==> config.mk <==
export PLATFORM = ihp-sg13g2
export DESIGN_NAME = data_mem_adapter
export DESIGN_NICKNAME = d
export VERILOG_FILES = /design/src/rtl/data_mem_pkg.sv /design/src/rtl/load_align.sv /design/src/rtl/data_mem_adapter.sv
export SDC_FILE = /design/constraint.sdc
export NUM_CORES = 1
export LEC_CHECK = 0
export BUFFER_PORTS_ARGS = -buffer_cell sg13g2_buf_2
export CORE_ASPECT_RATIO = 0.9
export CORE_MARGIN = 35
export CORE_UTILIZATION = 49
export CTS_CLUSTER_SIZE = 7
export DETAILED_ROUTE_END_ITERATION = 8
export HOLD_SLACK_MARGIN = 0.02
export MAX_ROUTING_LAYER = Metal4
export PLACE_DENSITY = 0.95
export SYNTH_ARGS = -nofsm -noshare
export SYNTH_HDL_FRONTEND = slang
export SYNTH_SLANG_ARGS = --single-unit
==> constraint.sdc <==
create_clock -name clk -period 1.9 [get_ports clk]
set_clock_uncertainty 0.2 [all_clocks]
set_input_delay 0.095 -clock clk [delete_from_list [all_inputs] [get_ports clk]]
set_output_delay 0.095 -clock clk [all_outputs]
set_load 0.1 [all_outputs]
==> src/rtl/data_mem_pkg.sv <==
// Shared encodings for the data-memory adapter and its load alignment helper.
package data_mem_pkg;

    localparam logic [1:0] SIZE_B = 2'b00;
    localparam logic [1:0] SIZE_H = 2'b01;
    localparam logic [1:0] SIZE_W = 2'b10;

    typedef enum logic [1:0] {
        IDLE,
        READ,
        RESP
    } state_t;

endpackage

==> src/rtl/load_align.sv <==
// Selects the addressed byte/half/word from a RAM word and sign/zero extends it.
module load_align
    import data_mem_pkg::*;
(
    input  logic [31:0] dout,
    input  logic [1:0]  offset,
    input  logic [1:0]  size,
    input  logic        uns,
    output logic [31:0] rdata
);

    logic [7:0]  lane_b;
    logic [15:0] lane_h;

    // Lane extraction and extension; the sign bit is the top bit of the field.
    always_comb begin
        lane_b = dout[{offset, 3'b000} +: 8];
        lane_h = dout[{offset[1], 4'b0000} +: 16];
        rdata  = dout;
        case (size)
            SIZE_B:  rdata = {{24{~uns & lane_b[7]}}, lane_b};
            SIZE_H:  rdata = {{16{~uns & lane_h[15]}}, lane_h};
            default: rdata = dout;
        endcase
    end

endmodule

==> src/rtl/data_mem_adapter.sv <==
// Core load/store to byte-enable RAM adapter, one transaction outstanding.
module data_mem_adapter
    import data_mem_pkg::*;
#(
    parameter int SIZE       = 1024,
    parameter int ADDR_WIDTH = 32
) (
    input  logic                  clk,
    input  logic                  rst,
    input  logic                  req_valid,
    output logic                  req_ready,
    input  logic [ADDR_WIDTH-1:0] req_addr,
    input  logic                  req_we,
    input  logic [1:0]            req_size,
    input  logic                  req_unsigned,
    input  logic [31:0]           req_wdata,
    output logic                  rsp_valid,
    input  logic                  rsp_ready,
    output logic [31:0]           rsp_rdata,
    output logic                  rsp_err,
    output logic [3:0]            mem_we,
    output logic [ADDR_WIDTH-1:0] mem_addr,
    output logic [31:0]           mem_di,
    input  logic [31:0]           mem_dout
);

    // One extra bit so the byte-address limit never wraps for any ADDR_WIDTH.
    localparam logic [ADDR_WIDTH:0] ADDR_LIMIT = (ADDR_WIDTH + 1)'(SIZE * 4);

    state_t      state, state_nxt;
    logic        accept;
    logic        err;
    logic [1:0]  off_q;
    logic [1:0]  size_q;
    logic        uns_q;
    logic [31:0] load_data;

    assign req_ready = (state == IDLE);
    assign accept    = req_valid & req_ready & ~rst;
    assign mem_addr  = {req_addr[ADDR_WIDTH-1:2], 2'b00};

    // Access fault: illegal size, misalignment or beyond the end of the RAM.
    always_comb begin
        err = 1'b0;
        case (req_size)
            SIZE_B:  err = 1'b0;
            SIZE_H:  err = req_addr[0];
            SIZE_W:  err = |req_addr[1:0];
            default: err = 1'b1;
        endcase
        if ({1'b0, req_addr} >= ADDR_LIMIT) begin
            err = 1'b1;
        end
    end

    // Store lane replication and byte enables, only on a fault-free accepted store.
    always_comb begin
        mem_we = '0;
        case (req_size)
            SIZE_B:  mem_di = {4{req_wdata[7:0]}};
            SIZE_H:  mem_di = {2{req_wdata[15:0]}};
            default: mem_di = req_wdata;
        endcase
        if (accept && req_we && !err) begin
            case (req_size)
                SIZE_B:  mem_we = 4'b0001 << req_addr[1:0];
                SIZE_H:  mem_we = 4'b0011 << req_addr[1:0];
                default: mem_we = 4'b1111;
            endcase
        end
    end

    load_align u_load_align (
        .dout   (mem_dout),
        .offset (off_q),
        .size   (size_q),
        .uns    (uns_q),
        .rdata  (load_data)
    );

    // State register.
    always_ff @(posedge clk) begin
        if (rst) begin
            state <= IDLE;
        end else begin
            state <= state_nxt;
        end
    end

    // Next-state: stores and faults answer directly, clean loads wait one RAM cycle.
    always_comb begin
        state_nxt = state;
        case (state)
            IDLE: begin
                if (accept) begin
                    state_nxt = (req_we || err) ? RESP : READ;
                end
            end
            READ:    state_nxt = RESP;
            RESP: begin
                if (rsp_ready) begin
                    state_nxt = IDLE;
                end
            end
            default: state_nxt = IDLE;
        endcase
    end

    // Request latching and response registers.
    always_ff @(posedge clk) begin
        if (rst) begin
            rsp_valid <= 1'b0;
            rsp_err   <= 1'b0;
            rsp_rdata <= '0;
            off_q     <= '0;
            size_q    <= '0;
            uns_q     <= 1'b0;
        end else begin
            case (state)
                IDLE: begin
                    if (accept) begin
                        off_q     <= req_addr[1:0];
                        size_q    <= req_size;
                        uns_q     <= req_unsigned;
                        rsp_err   <= err;
                        rsp_rdata <= '0;
                        rsp_valid <= req_we | err;
                    end
                end
                READ: begin
                    rsp_rdata <= load_data;
                    rsp_valid <= 1'b1;
                end
                RESP: begin
                    if (rsp_ready) begin
                        rsp_valid <= 1'b0;
                    end
                end
                default: rsp_valid <= 1'b0;
            endcase
        end
    end

endmodule

==> qor.csv <==
metric;value;unit
cpPeakStageDelay;400;ps
antenna_found_initial;0;
fp.dieW;180;um
seqPwrFrac;50.9;%
rsz0062_at_grt;no;
routed-wl-metal3;10.0;mm
cts_tree;done;
dp_hpwl;16.8;mm
gp_congestion;0.802;
initialDrtViolationCount;408;
max_cap_viol_count;0;
slowest_stage;dlygate4sd3_1;
grt_pass1_wl;32.0;mm
synth_top_area_share;36.7;%
relSlewSlack;81.9;%
worst_pin_slew;453;ps
end_kind;flop;
clk_path_buf_depth;2;
p_sw_share;31.6;%
r2r-start;size_q[1];
cts.sinks;40;
min_to;size_q[1];
min_path_type;primary input to flop;
power_density;280;nW/um^2
coreArea;10400;sq um
wl_metal2;11.4;mm
fmax;550;MHz
synth.ff_latch_count;40;
ys_seq_area_share;36.7;%
crit_top_cell;a221oi_1;
synth.distinct_cells;32;
start_kind;flop;
fin_util;78.1;%
crit_type;flop to flop;
grt.overflow.total;0;
drc;0;
final_cell_area;8110;sq um
status;complete, no violations;
setup_viol;0;
crit_chain;buf_1 > buf_2 > nor2b_2 > a21o_1 > a221oi_1 > a221oi_1 > dlygate4sd3_1;
nWellTaps;0;
r2r_slack;80;ps
yosysWarnings;1;
finalNonFillerCells;638;
vdd_drop_max;4.09;mV
slew_violations;0;
synth_top_flop_cell;dfrbpq_1;
io_pins;207;
ant_nets;0;
grt_pass1_vias;3678;
layout_common_cells;buf_2 (185), dlygate4sd3_1 (59), nand2_1 (43);
viasPerCell;6.27;
netlist_instances;381;
fp.dieArea;30400;sq um
die_y;169;um
cts_setup_buffers;0;
io_buffers;184;
postSynthAreaPerCell;14.0;sq um
drv_fanout;0;
synthTopCellsByArea;dfrbpq_1 (37%), buf_1 (7.7%), nand3_1 (7.1%);
wl_metal4;1.86;mm
root_buffer;buf_4;
period_share;95.7;%
fin_crit;1820;ps
wl_per_cell;36.5;um
syn_to_final_growth;51.8;%
whs;47.7;ps
p_comb_share;32.5;%
final-hold-violation-count;0;
drt_wl_total;23.3;mm
insertedDiodeCount;0;
p_clk_share;16.6;%
dr_total_vias;4003;
p_total;2.27;mW
start_util;51.4;%
yosys.area.top_type;dfrbpq_1;
dpl_cell_area;7000;sq um
drtPass1Iterations;5;
place_inst;570;
track_usage;13.6;%
p_int;1.55;mW
worstHoldStart;req_size[1];
worstPathArrival;1730;ps
r2r-end;rsp_rdata[12];
drive_above_1_share;32.3;%
numCtsBuffers;9;
final_common_cell;buf_2;
netlist_area;5340;sq um
p_switching;0.717;mW
insertion_delay;230;ps
hold_depth;3;
fin_nets;744;
h-tree-depth;3;
path_clk_slew;50;ps
crit_required;1810;ps
power.leakage;214;nW
rows;25;
grt_max_degree;9;
r2r_cells;7;
path_max_fanout;8;
==> how the worst max path moves through the flow <==
stage	start	to	slack [ps]
5_1_grt	size_q[1]	rsp_rdata[12]	3
2_1_floorplan	state[1]	mem_we[0]	-400
6_report	size_q[1]	rsp_rdata[12]	80
4_1_cts	rst	off_q[0]	40
3_5_place_dp	state[0]	mem_we[1]	380
3_3_place_gp	state[0]	mem_we[1]	410
==> layer usage <==
metal   part of all wire, %  GRT usage [%]
Metal2                   49           25.3
Metal3                   43           14.8
Metal4                  8.0          0.331
Metal5                    0              -
==> power by group through the flow <==
stage | clock (mW) | sequential, mW | combinational (mW)
after global routing | 0.413 | 1.16 | 0.766
final | 0.377 | 1.16 | 0.739
after floorplan | 0 | 1.18 | 0.468
after global placement | 0 | 1.17 | 0.591
after CTS | 0.371 | 1.16 | 0.718
after detailed placement | 0 | 1.17 | 0.604
==> what timing repair did <==
item | 4_1_cts | 5_1_grt
setup endpoints to repair | 0 | 3
gates resized for setup | 0 | 3
endpoints found under the hold margin | 50 | 0
hold buffers | 59 | 0
==> critical path: cells and delay by family, from the launching register on <==
kind,cells,cell delay [ps]
flip-flops,1,230
buffers and inverters,3,750
AND/OR/NAND/NOR,1,90
AO/OA/AOI/OAI,3,430
==> cells in the mapped netlist (3+ instances only) <==
cell      count
nand2b_1      8
a21oi_1      19
buf_2         7
nand3_1      42
nor3_1        9
nand3b_1     15
nor2_1        9
nor4_1        6
inv_1         9
mux2_1       20
a21o_1       13
o21ai_1      25
buf_1        57
a221oi_1     20
nor2b_1      17
dfrbpq_1     40
nand2_1      43
nor4_2        3
==> state kept, by name, indices dropped and copies added, names as in the netlist <==
register,cells
rsp_err,1
size_q,2
state,2
off_q,2
uns_q,1
rsp_rdata,32
==> final cells by class <==
class                   count  area [sq um]
repair buffers            275          2870
multi-input cells         263          2790
fillers                   420          2280
flip-flops and latches     40          1960
tie cells                  42           305
clock buffers               9           131
inverters                   9          49.0
==> logic make-up (layout without fill, tap and decap cells) <==
group                  Yosys count  after routing  synth area share [%]
flip-flops                      40             40                  36.7
buffers and inverters           76            293                  11.0
AND/OR/NAND/NOR                165            165                  29.0
AO/OA/AOI/OAI                   77             77                  16.0
XOR/XNOR                         1              1                 0.272
multiplexers                    20             20                  6.79
other                            2             42                 0.272
==> metrics by stage <==
step                TNS, ps  setup WS (ps)
floorplan              -944           -399
global placement          0            408
detailed placement        0            375
CTS                       0           43.6
global route              0           3.45
finish                    0           80.9
Note: power is estimated with default switching activity, not from simulation.
